==> config.mk <==
export PLATFORM = ihp-sg13g2
export DESIGN_NAME = m_multicycle_ctrl
export DESIGN_NICKNAME = d
export VERILOG_FILES = /design/src/rtl/m_multicycle_ctrl.sv
export SDC_FILE = /design/constraint.sdc
export NUM_CORES = 1
export LEC_CHECK = 0
export BUFFER_PORTS_ARGS = -buffer_cell sg13g2_buf_2
export CAP_MARGIN = 20
export CORE_UTILIZATION = 30
export DETAILED_ROUTE_END_ITERATION = 16
export GPL_ROUTABILITY_DRIVEN = 0
export PLACE_DENSITY = 0.63
export SYNTH_ARGS = -nofsm -noshare
export SYNTH_HDL_FRONTEND = slang
export SYNTH_SLANG_ARGS = --single-unit
==> constraint.sdc <==
create_clock -name w_clk -period 1.6 [get_ports w_clk]
set_clock_uncertainty 0.15 [all_clocks]
set_input_delay 0.08 -clock w_clk [delete_from_list [all_inputs] [get_ports w_clk]]
set_output_delay 0.08 -clock w_clk [all_outputs]
set_load 0.02 [all_outputs]
==> src/rtl/m_multicycle_ctrl.sv <==
// m_multicycle_ctrl -- control FSM for a multi-cycle RV32 datapath.
// Drives the write enables, mux selects and ALU op for a shared-memory
// multi-cycle core. It stalls in the memory states until w_mem_rdy is seen.
// Optional build macro: MC_CTRL_PERF_EN adds the w_cycle_cnt / w_instret counters.
//
// state    | code | meaning
// ---------+------+---------------------------------------------------
// FETCH    |  0   | read instr at PC, PC <= PC+4 and IR load on mem_rdy
// DECODE   |  1   | ALUOut <= oldPC + imm (branch/jump target)
// MEMADR   |  2   | ALUOut <= rs1 + imm (load/store address)
// MEMREAD  |  3   | read data memory at ALUOut until mem_rdy
// MEMWB    |  4   | rd <= memory data register
// MEMWRITE |  5   | write rs2 to memory at ALUOut until mem_rdy
// EXECR    |  6   | ALUOut <= rs1 op rs2
// EXECI    |  7   | ALUOut <= rs1 op imm
// ALUWB    |  8   | rd <= ALUOut
// BRANCH   |  9   | compare rs1/rs2, PC <= ALUOut when taken
// JAL      | 10   | PC <= ALUOut, ALUOut <= oldPC + 4 (link)
// LUI      | 11   | ALUOut <= imm
// TRAP     | 15   | illegal opcode, parked until reset

module m_multicycle_ctrl (
    input  logic       w_clk,
    input  logic       w_rst,
    input  logic       w_mem_rdy,
    input  logic [6:0] w_opcode,
    input  logic [2:0] w_funct3,
    input  logic       w_funct7_5,
    input  logic       w_alu_zero,
    output logic       w_pc_we,
    output logic       w_ir_we,
    output logic       w_adr_src,
    output logic       w_mem_we,
    output logic       w_reg_we,
    output logic [1:0] w_alu_src_a,
    output logic [1:0] w_alu_src_b,
    output logic [1:0] w_result_src,
    output logic [2:0] w_alu_control,
    output logic [3:0] w_state,
    output logic       w_trap
`ifdef MC_CTRL_PERF_EN
    ,
    output logic [31:0] w_cycle_cnt,
    output logic [31:0] w_instret
`endif
);

    typedef enum logic [3:0] {
        S_FETCH    = 4'd0,
        S_DECODE   = 4'd1,
        S_MEMADR   = 4'd2,
        S_MEMREAD  = 4'd3,
        S_MEMWB    = 4'd4,
        S_MEMWRITE = 4'd5,
        S_EXECR    = 4'd6,
        S_EXECI    = 4'd7,
        S_ALUWB    = 4'd8,
        S_BRANCH   = 4'd9,
        S_JAL      = 4'd10,
        S_LUI      = 4'd11,
        S_TRAP     = 4'd15
    } state_t;

    localparam logic [2:0] ALU_ADD  = 3'b000;
    localparam logic [2:0] ALU_SUB  = 3'b001;
    localparam logic [2:0] ALU_AND  = 3'b010;
    localparam logic [2:0] ALU_OR   = 3'b011;
    localparam logic [2:0] ALU_PASS = 3'b100;
    localparam logic [2:0] ALU_SLT  = 3'b101;

    state_t state;
    state_t state_nxt;

    // funct3 -> ALU op; funct7[5] only selects sub for register-register ops
    function automatic logic [2:0] alu_dec(input logic [2:0] f3, input logic sub_ok);
        logic [2:0] op;
        op = ALU_ADD;
        case (f3)
            3'b000:  op = sub_ok ? ALU_SUB : ALU_ADD;
            3'b010:  op = ALU_SLT;
            3'b110:  op = ALU_OR;
            3'b111:  op = ALU_AND;
            default: op = ALU_ADD;
        endcase
        return op;
    endfunction

    // next-state decode
    always_comb begin
        state_nxt = state;
        case (state)
            S_FETCH:    state_nxt = w_mem_rdy ? S_DECODE : S_FETCH;
            S_DECODE: begin
                case (w_opcode)
                    7'b0000011,
                    7'b0100011: state_nxt = S_MEMADR;
                    7'b0110011: state_nxt = S_EXECR;
                    7'b0010011: state_nxt = S_EXECI;
                    7'b1100011: state_nxt = S_BRANCH;
                    7'b1101111: state_nxt = S_JAL;
                    7'b0110111: state_nxt = S_LUI;
                    default:    state_nxt = S_TRAP;
                endcase
            end
            S_MEMADR:   state_nxt = w_opcode[5] ? S_MEMWRITE : S_MEMREAD;
            S_MEMREAD:  state_nxt = w_mem_rdy ? S_MEMWB : S_MEMREAD;
            S_MEMWB:    state_nxt = S_FETCH;
            S_MEMWRITE: state_nxt = w_mem_rdy ? S_FETCH : S_MEMWRITE;
            S_EXECR:    state_nxt = S_ALUWB;
            S_EXECI:    state_nxt = S_ALUWB;
            S_ALUWB:    state_nxt = S_FETCH;
            S_BRANCH:   state_nxt = S_FETCH;
            S_JAL:      state_nxt = S_ALUWB;
            S_LUI:      state_nxt = S_ALUWB;
            S_TRAP:     state_nxt = S_TRAP;
            // unused codes 12..14 recover to FETCH
            default:    state_nxt = S_FETCH;
        endcase
    end

    // state register
    always_ff @(posedge w_clk or posedge w_rst) begin
        if (w_rst) begin
            state <= S_FETCH;
        end else begin
            state <= state_nxt;
        end
    end

    // Moore output decode; enables are masked while reset is held so that
    // FETCH's ready-driven IR/PC load cannot fire during reset
    always_comb begin
        w_pc_we       = 1'b0;
        w_ir_we       = 1'b0;
        w_adr_src     = 1'b0;
        w_mem_we      = 1'b0;
        w_reg_we      = 1'b0;
        w_alu_src_a   = 2'b00;
        w_alu_src_b   = 2'b00;
        w_result_src  = 2'b00;
        w_alu_control = ALU_ADD;
        w_trap        = 1'b0;
        case (state)
            S_FETCH: begin
                w_alu_src_b  = 2'b10;
                w_result_src = 2'b10;
                w_ir_we      = w_mem_rdy;
                w_pc_we      = w_mem_rdy;
            end
            S_DECODE: begin
                w_alu_src_a = 2'b01;
                w_alu_src_b = 2'b01;
            end
            S_MEMADR: begin
                w_alu_src_a = 2'b10;
                w_alu_src_b = 2'b01;
            end
            S_MEMREAD: begin
                w_adr_src = 1'b1;
            end
            S_MEMWB: begin
                w_result_src = 2'b01;
                w_reg_we     = 1'b1;
            end
            S_MEMWRITE: begin
                w_adr_src = 1'b1;
                w_mem_we  = 1'b1;
            end
            S_EXECR: begin
                w_alu_src_a   = 2'b10;
                w_alu_control = alu_dec(w_funct3, w_funct7_5);
            end
            S_EXECI: begin
                w_alu_src_a   = 2'b10;
                w_alu_src_b   = 2'b01;
                w_alu_control = alu_dec(w_funct3, 1'b0);
            end
            S_ALUWB: begin
                w_reg_we = 1'b1;
            end
            S_BRANCH: begin
                w_alu_src_a   = 2'b10;
                w_alu_control = ALU_SUB;
                case (w_funct3)
                    3'b000:  w_pc_we = w_alu_zero;
                    3'b001:  w_pc_we = ~w_alu_zero;
                    default: w_pc_we = 1'b0;
                endcase
            end
            S_JAL: begin
                w_alu_src_a = 2'b01;
                w_alu_src_b = 2'b10;
                w_pc_we     = 1'b1;
            end
            S_LUI: begin
                w_alu_src_b   = 2'b01;
                w_alu_control = ALU_PASS;
            end
            S_TRAP: begin
                w_trap = 1'b1;
            end
            default: begin
                w_trap = 1'b0;
            end
        endcase
        if (w_rst) begin
            w_pc_we  = 1'b0;
            w_ir_we  = 1'b0;
            w_mem_we = 1'b0;
            w_reg_we = 1'b0;
            w_trap   = 1'b0;
        end
    end

    assign w_state = state;

`ifdef MC_CTRL_PERF_EN
    // cycle and retired-instruction counters, free-running modulo 2^32
    always_ff @(posedge w_clk or posedge w_rst) begin
        if (w_rst) begin
            w_cycle_cnt <= 32'd0;
            w_instret   <= 32'd0;
        end else begin
            if (state != S_TRAP) begin
                w_cycle_cnt <= w_cycle_cnt + 32'd1;
            end
            if ((state_nxt == S_FETCH) && (state != S_FETCH)) begin
                w_instret <= w_instret + 32'd1;
            end
        end
    end
`endif

endmodule

# Word level (Yosys, flattened, before mapping)
# Cells that the tools add are included.
[word_totals]
in_bits = 15
ff_bits = 4
out_inout_bits = 19
word_cells = 60
[classes]
muxes = 25
n_eq_ne = 23
n_reduce_logical = 10
bitwise_logic = 1
[op_table]
columns = ["operator", "n"]
rows = [
  ["case mux 4 bit (7 select lines)", 1],
  ["case mux 3 bit (4 select lines)", 2],
  ["case mux 4 bit (6 select lines)", 1],
  ["== test 7 x 6 -> 1 bit, second input constant", 3],
  ["== test 4 bit, second input constant", 5],
  ["== test 4 x 3 -> 1 bit, second input constant", 4],
  ["== test 7 bit, second input constant", 2],
  ["two-way mux 1 bit", 12],
  ["case mux 2 bit (2 select lines)", 3],
  ["OR reduction 4 bit", 3],
  ["OR reduction 2 bit", 5],
  ["two-way mux 3 bit", 3],
  ["case mux 3 bit (3 select lines)", 1],
  ["== test 4 x 2 -> 1 bit, second input constant", 2],
  ["== test 7 x 2 -> 1 bit, second input constant", 1],
  ["== test 7 x 5 -> 1 bit, second input constant", 1],
  ["== test 3 bit, second input constant", 2],
  ["== test 4 x 1 -> 1 bit, second input constant", 1],
  ["logical NOT 4 bit", 1],
  ["== test 3 x 1 -> 1 bit, second input constant", 1],
  ["== test 3 x 2 -> 1 bit, second input constant", 1],
  ["logical NOT 3 bit", 1],
  ["case mux 1 bit (3 select lines)", 1],
  ["case mux 1 bit (2 select lines)", 1],
  ["NOT 1 bit", 1],
]

# Logic depth before layout (Yosys ltp)
# Gate-level depths: netlist (run 1).
[logic_depth]
ltp_word = 4
depth_mapped = 6
mapped_depth_nobuf = 4

# Worst setup path before layout (run 1)
# Ideal clock, no wire load.
[synth_path]
kind = "register to output"
from = "register state[3] (netlist: w_state[3])"
to = "output port w_pc_we"
arrival_time_ns = 0.865
path_buffers = 2
setup_slack_ns = 0.505
stages_incl_launch_ff = 7
t_required_ns = 1.370
path_cell_list = "dfrbpq_1 > buf_8 > buf_8 > nand2_1 > nor4_1 > o21ai_1 > a21oi_1"
[synth_via]
elab_chain_len = 3
elab_cells_between_ends = 5
cone_classes = "eq/ne: 2; mux: 2; reduce/logical: 1"
[synth_rtl]
columns = ["item", "line", "source"]
rows = [
  ["start, declared", "71", "state_t state;"],
  ["start signal, assigned", "126", "state <= state_nxt;"],
  ["== test 4 bit or logical NOT 4 bit (tied branches)", "143", "case (state)"],
  ["case mux 1 bit (3 select lines) (*)", "143", ""],
  ["two-way mux 1 bit (*)", "206", "if (w_rst) begin"],
  ["end, declared", "30", "output logic w_pc_we,"],
]
# Mark *: on every way between the ends. The rest lies on a longest branch, timed or not.

# Worst setup path after layout (run 1)
[layout_path]
from = "register state[2] (netlist: w_state[2])"
to = "output port w_alu_control[0]"
[layout_via]
elab_chain_len = 2
elab_cells_between_ends = 5
cone_classes = "eq/ne: 4; mux: 1"
[layout_rtl]
columns = ["item", "line", "source"]
rows = [
  ["== test 4 bit or == test 4 x 3 -> 1 bit (tied branches)", "143", ""],
  ["case mux 3 bit (4 select lines) (*)", "143", ""],
  ["end, declared", "38", "output logic [2:0] w_alu_control,"],
]
# Marked as above.

==> reports/results.tsv, run 1 <==
metric	value	unit
required	1.37	ns
fillCellCount	271	
finalPower	0.993	mW
grt_usage	0.0452	
grt_pass1_wl	4850	um
avgSynthCellArea	11.6	um2
combPwrFrac	0.699	
drive_gt1_frac	0.289	
drt-total-wl	3070	um
switchingPower	0.473	mW
die_w	98.2	um
vias	814	
drv_slew	0	
grt_max_degree	9	
whs_path_depth	3	
power.density	675	nW/um2
slew_headroom	0.931	
cp-start-kind	register	
syn_inst	103	
ir_drop	2.29	mV
worst_pin_slew	0.173	ns
viasPerCell	5.73	
antenna_found_initial	0	
drv_fanout	0	
period_needed	1.38	ns
syn_nets	118	
ys_warn_count	1	
hold_buffers	0	
whs	0.0700	ns
pin_count	34	
ys_seq_area_frac	0.163	
p_seq_frac	0.238	
port_buffers	33	
fin_setup_tns	0	ns
multi_input_area	846	um2
core-area	3800	um2
crit_arrival	1.15	ns
start_util	0.315	
path_max_fanout	7	
pwr-share-clk	0.063	
final_common_cell	buf_2	
syn2layout_area_growth	22.7	%
final_cell_mix	buf_2 (37), o21ai_1 (11), buf_1 (10)	
rsz0062_at_grt	no	
final_cell_area	1470	um2
htreeDepth	1	
cts_buffers	3	
taps	0	
ctsResizeCount	0	
setup_slack	0.222	ns
num_rows	16	
post-place-ws	0.377	ns
clk_path_buf_depth	2	
root_buffer	buf_2	
place_inst	139	
overflow	0	
wl_per_cell	21.6	um
status	completed	
diodes	0	
cts_tree	built	
synth-main-ff-cell	dfrbpq_1	
hold_viol	0	
leakagePower	149	nW
die_y	98.2	um
endpoint_kind	primary output	
largest_register_ffs	4	
path_class	reg -> out	
fin_crit_sh	0.861	
ant_nets	0	
place_area	1440	um2
syn_area	1200	um2
drt_iter0_drc	67	
clkSinkCount	4	
fin_util	0.387	
grt_pass1_vias	834	
hp-class	in -> reg	
switching_share	0.477	
path_clk_slew	0.03	ns
max_freq	726	MHz
first_pass_iters	4	
dieArea	9650	um2
nets	159	
final_cells	142	
reg2reg_depth	5	
yosysUniqueCellTypes	28	
finalSetupViolations	0	
ff_latch_area	196	um2
clk_latency	0.14	ns
drc	0	
internal_power	0.519	mW
ys_ff_latch	4	
cts_setup_buffers	0	
max-cap-violations	0	
dp_hpwl	2600	um
[cells in the mapped netlist (2+ instances only)]
cell type | instances | area share
a21o_1 | 2 | 0.021
a21oi_1 | 5 | 0.038
a221oi_1 | 2 | 0.024
a22oi_1 | 4 | 0.036
and2_1 | 5 | 0.038
buf_2 | 3 | 0.023
buf_8 | 4 | 0.079
dfrbpq_1 | 4 | 0.16
inv_1 | 4 | 0.018
nand2_1 | 7 | 0.042
nand2b_1 | 5 | 0.038
nand3_1 | 4 | 0.030
nor2_1 | 9 | 0.054
nor2b_1 | 8 | 0.061
nor3_1 | 9 | 0.068
nor4_1 | 5 | 0.045
o21ai_1 | 11 | 0.083
xnor2_1 | 2 | 0.024
[power by group through the flow]
| stage | clock [mW] | sequential [mW] | combinational (mW) |
|---|---|---|---|
| final | 0.0630 | 0.236 | 0.694 |
| after global routing | 0.0685 | 0.243 | 0.764 |
| after CTS | 0.0636 | 0.236 | 0.697 |
| after detailed placement | 0 | 0.237 | 0.694 |
| after global placement | 0 | 0.236 | 0.692 |
| after floorplan | 0 | 0.241 | 0.535 |
[worst max-delay path, cell delays in order, from the launching register on]
cell	delay [ns]
dfrbpq_1	0.26
buf_1	0.18
nand2b_1	0.18
nor4_1	0.18
a21o_1	0.11
buf_2	0.10
[layout make-up]
cell class	instances	share of cell area
repair buffers	44	0.259
multi-input cells	87	0.575
flip-flops and latches	4	0.133
clock buffers	3	0.0185
inverters	4	0.0148
[cells by family after synthesis]
kind of cell | count (synthesis) | synth area share
mux | 1 | 0.0166
buf+inv | 12 | 0.132
compound gates | 24 | 0.203
simple gates | 59 | 0.449
flops | 4 | 0.163
xor+xnor | 3 | 0.0363
[per-layer routing]
metal	vias up	track usage	wire length [um]
Metal5	-	0	0
Metal2	355	0.119	1780
Metal4	0	0	47
Metal3	16	0.0681	1240
Metal1	443	-	-
[worst paths after layout]
path                               endpoint        start  slack (ns)
max reg2reg                      w_state[2]   w_state[2]        0.43
min reg2reg                      w_state[3]   w_state[0]        0.37
min                              w_state[2]  w_opcode[5]        0.07
max in group asynchronous        w_state[2]        w_rst        1.16
max                        w_alu_control[0]   w_state[2]        0.22
min in group asynchronous        w_state[0]        w_rst        0.12
No activity file was read; power rests on OpenSTA's default activity.
==> inputs of run 2 (changes only) <==
Settings changed: CELL_PAD_IN_SITES_DETAIL_PLACEMENT from default to 0, CELL_PAD_IN_SITES_GLOBAL_PLACEMENT from default to 1, PLACE_DENSITY 0.63 to 0.81.
==> run 2 against run 1 <==
Against the previous run: design area shrank 0.12%; first-iteration DRC count grew 72%; clock power is essentially flat; flip-flop and latch count is the same; sequential power shrank 2%; clock-buffer cell count is the same; fmax grew 3.2%; global-route usage is essentially flat; critical path type unchanged; largest cell class unchanged.
==> reports/results.tsv, run 2 (synthesized netlist as in run 1, its figures left out) <==
metric	value	unit
largest_register_ffs	4	
cp_cell_sequence	buf_1 -> or2_1 -> mux2_2 -> o21ai_1 -> buf_2	
leakagePower	147	nW
dp_hpwl	2610	um
overflow	0	
power.density	675	nW/um2
clkSinkCount	4	
required	1.37	ns
dieArea	9650	um2
wl_metal2	1820	um
drv_fanout	0	
htreeDepth	1	
finalSetupViolations	0	
drive_gt1_frac	0.282	
critPathSlowestCell	dfrbpq_1	
clk_latency	0.14	ns
ir_drop	3.23	mV
hold_buffers	0	
fin_setup_tns	0	ns
grt_max_degree	9	
slew_headroom	0.924	
cts_setup_buffers	0	
diodes	0	
max-cap-violations	0	
ctsResizeCount	0	
path_class	reg -> out	
grt_pass1_wl	4790	um
worst_pin_slew	0.191	ns
hp-class	in -> reg	
drt_iter0_drc	115	
pin_count	34	
cp_top_family	buffers and inverters	
cts_tree	built	
path_max_fanout	8	
final_cell_mix	buf_2 (36), o21ai_1 (11), buf_1 (11)	
num_rows	16	
max_freq	749	MHz
slowest_delay	0.25	ns
viasPerCell	5.68	
rsz0062_at_grt	no	
status	completed	
fin_crit_sh	0.835	
path_clk_slew	0.03	ns
start_util	0.315	
drv_slew	0	
die_y	98.2	um
critPathBufInv	2	
cp-start-kind	register	
syn2layout_area_growth	22.5	%
cts_buffers	3	
ant_nets	0	
antenna_found_initial	0	
grt_usage	0.0448	
setup_slack	0.264	ns
grt_pass1_vias	792	
drt-total-wl	3080	um
post-place-ws	0.409	ns
hold_viol	0	
dr_wl_metal3	1240	um
port_buffers	33	
endpoint_kind	primary output	
core-area	3800	um2
crit_arrival	1.11	ns
final_common_cell	buf_2	
taps	0	
root_buffer	buf_2	
finalPower	0.992	mW
first_pass_iters	4	
routed-wl-metal4	24	um
vias	806	
drc	0	
die_w	98.2	um
period_needed	1.34	ns
clk_path_buf_depth	2	
wl_per_cell	21.7	um
fin_util	0.386	
nets	159	
==> run 2: changes by cell type in the layout (fill, tap and decap cells not counted) <==
cell   previous run  this run
buf_2            37        36
buf_1            10        11
==> run 2: per-stage QoR <==
stage / std cells / area [um2] / hold slack, ns
CTS: 142 / 1470 / 0.0213
detailed placement: 139 / 1440 / 0.167
floorplan: 103 / 1200 / 0.0603
global route: 142 / 1470 / 0.0351
global placement: 139 / 1440 / 0.168
finish: 142 / 1470 / 0.0232
==> run 2: report_power, final <==
part | internal (mW) | total (mW) | switching (mW)
Sequential | 0.196 | 0.232 | 0.0364
Combinational | 0.286 | 0.697 | 0.411
Clock | 0.0366 | 0.0628 | 0.0261
==> run 2: layout make-up <==
type                    instances  area, um2
clock buffers                   3       27.2
repair buffers                 44        379
inverters                       4       21.8
fillers                       279       2330
multi-input cells              87        846
flip-flops and latches          4        196
==> run 2: path summary, 6_finish.rpt <==
path | from | endpoint | slack [ns] | cells after the start
worst max-delay path | w_state[2] | w_alu_src_b[0] | 0.26 | 5
worst min-delay path | w_opcode[5] | w_state[2] | 0.02 | 3
worst max register to register | w_state[2] | w_state[0] | 0.39 | 5
worst min register to register | w_state[3] | w_state[3] | 0.35 | 3
max in group asynchronous | w_rst | w_state[1] | 1.14 | 2
min in group asynchronous | w_rst | w_state[0] | 0.13 | 2
==> run 2: worst min-delay path, stage by stage <==
cell and delay (ns):
buf_2 0.08, nand3_1 0.04, nand3_1 0.07
==> run 2: layer usage <==
layer	vias up	share of wire	track usage
Metal1	442	-	-
Metal2	355	0.59	0.127
Metal3	9	0.40	0.0611
Metal4	0	0.0078	0
Metal5	-	0	0
==> inputs of run 3 (changes only) <==
Settings changed: ABC_AREA from default to 1, CORE_AREA from default to 18 18 81 84, CORE_UTILIZATION 30 to default, DIE_AREA from default to 0 0 99 102, PLACE_DENSITY 0.81 to 0.74.
Clock period 1.6 ns to 1.35 ns, I/O delays scaled along.
==> run 3 against run 2 <==
Against the previous run: worst hold slack improved by 0.028 ns; power is 75% lower; synthesized area decreased by 23%; register-to-register slack worse by 0.14 ns; setup slack worse by 0.16 ns; cell count is 7.7% lower; largest cell class unchanged; largest power group is now registers.
==> reports/results.tsv, run 3 <==
metric	value	unit
status	completed	
finalSetupViolations	0	
clk_latency	0.13	ns
drv_slew	0	
die_y	102	um
ant_nets	0	
synth.most_common_cell	nand2_1	
wl_per_cell	20.7	um
slew_headroom	0.921	
vias	700	
endpoint_kind	primary output	
syn2layout_area_growth	39.3	%
path_clk_slew	0.03	ns
viasPerCell	5.34	
rrSetupSlack	0.25	ns
clk_path_buf_depth	2	
dp_hpwl	2340	um
htreeDepth	1	
hp-class	in -> reg	
cp-startpoint	w_state[3]	
dr_wl_metal3	1360	um
ys_ff_latch	4	
cts_buffers	3	
leakagePower	171	nW
yosysUniqueCellTypes	16	
required	1.13	ns
grt_pass1_vias	721	
taps	0	
max_freq	800	MHz
cts_tree	built	
drt_iter0_drc	42	
wl_metal2	1320	um
ys_seq_area_frac	0.213	
top_layer	Metal4	
hp-start	w_opcode[5]	
nets	148	
dieArea	10100	um2
start_util	0.229	
clkSinkCount	4	
drt-total-wl	2720	um
final_common_cell	buf_2	
hold_buffers	0	
routed-wl-metal4	36	um
overflow	0	
largest_register_ffs	4	
crit_arrival	1.03	ns
fin_util	0.319	
fin_crit_sh	0.926	
avgSynthCellArea	9.87	um2
period_needed	1.25	ns
drv_fanout	0	
cp-start-kind	register	
diodes	0	
antenna_found_initial	0	
final_cells	131	
grt_pass1_wl	4230	um
ir_drop	2.81	mV
yosys-top-cells-area	dfrbpq_1 (21%), nand2_1 (17%), nor2_1 (12%)	
grt_max_degree	9	
synth_common_cells	nand2_1 (22), nor2_1 (15), inv_1 (14)	
root_buffer	buf_2	
hold_viol	0	
port_buffers	33	
rsz0062_at_grt	no	
ys_warn_count	1	
worst_pin_slew	0.199	ns
grt_usage	0.0378	
fin_setup_tns	0	ns
pin_count	34	
r2r-start	w_state[0]	
synth_top_area_frac	0.213	
path_max_fanout	5	
syn_inst	93	
whs_path_depth	4	
path_class	reg -> out	
reg2reg_depth	6	
place_inst	127	
drive_gt1_frac	0.359	
num_rows	17	
synth_top_cell_by_area	dfrbpq_1	
die_w	99	um
syn_area	918	um2
power.density	195	nW/um2
max-cap-violations	0	
core-area	4010	um2
first_pass_iters	4	
syn_nets	108	
final_cell_mix	buf_2 (36), nand2_1 (20), nor2_1 (13)	
synth-main-ff-cell	dfrbpq_1	
drc	0	
run 3: cell types whose count changed after synthesis, sizes merged, moves of 4 or more:
| cell | delta |
|---|---|
| and2 | -5 |
| nor2 | +6 |
| inv | +10 |
| o21ai | -5 |
| nand2 | +15 |
| nor3 | -4 |
| buf | -8 |
| nor4 | -5 |
| nand3 | +6 |
| a22oi | -4 |
run 3: logic make-up (layout without fill, tap and decap cells):
group | after synthesis | in the layout | share of synthesized area
AO/OA/AOI/OAI | 9 | 9 | 0.0889
XOR/XNOR | 1 | 1 | 0.0158
buffers and inverters | 14 | 52 | 0.0830
AND/OR/NAND/NOR | 65 | 65 | 0.599
flip-flops | 4 | 4 | 0.213
run 3: power breakdown:
part           total [mW]  switching (mW)  internal [mW]
clock              0.0703          0.0269         0.0432
combinational      0.0352          0.0181         0.0171
sequential          0.143               0          0.143
total               0.249          0.0451          0.204
run 3: timing repair:
item	CTS	global route
setup endpoints to repair	0	3
resized for setup	0	7
setup buffers	0	1
run 3: worst max-delay path, stage by stage (launching register included):
cell and delay, ns:
dfrbpq_1 0.23, nor2b_2 0.19, nand3_1 0.15, nor2b_1 0.09
a21oi_1 0.08, nor2_1 0.06, buf_2 0.11
run 3: routing by layer:
layer	vias to the layer above	global-route usage
Metal4	0	0
Metal2	308	0.0917
Metal1	381	-
Metal3	11	0.0621
Metal5	-	0
run 3: worst paths after layout:
kind | end
setup reg to reg | w_state[2]
max in group asynchronous | w_state[3]
setup / recovery | w_pc_we
hold / removal | w_state[0]
min in group asynchronous | w_state[1]
hold reg to reg | w_state[3]
run 3: layout make-up:
class / count / area (um2)
fillers: 304 / 2730
multi-input cells: 75 / 660
repair buffers: 35 / 314
flip-flops and latches: 4 / 198
inverters: 14 / 79.8
clock buffers: 3 / 27.2
run 3: per-stage QoR:
step / worst slack, ns / cell area (um2) / hold slack, ns / total power, mW
after floorplan: 0.212 / 918 / 0.0435 / 0.157
after global placement: 0.179 / 1220 / 0.193 / 0.179
after detailed placement: 0.155 / 1220 / 0.186 / 0.179
after CTS: 0.00338 / 1250 / 0.0451 / 0.250
after global routing: 0.00651 / 1280 / 0.0870 / 0.260
final: 0.0994 / 1280 / 0.0515 / 0.249
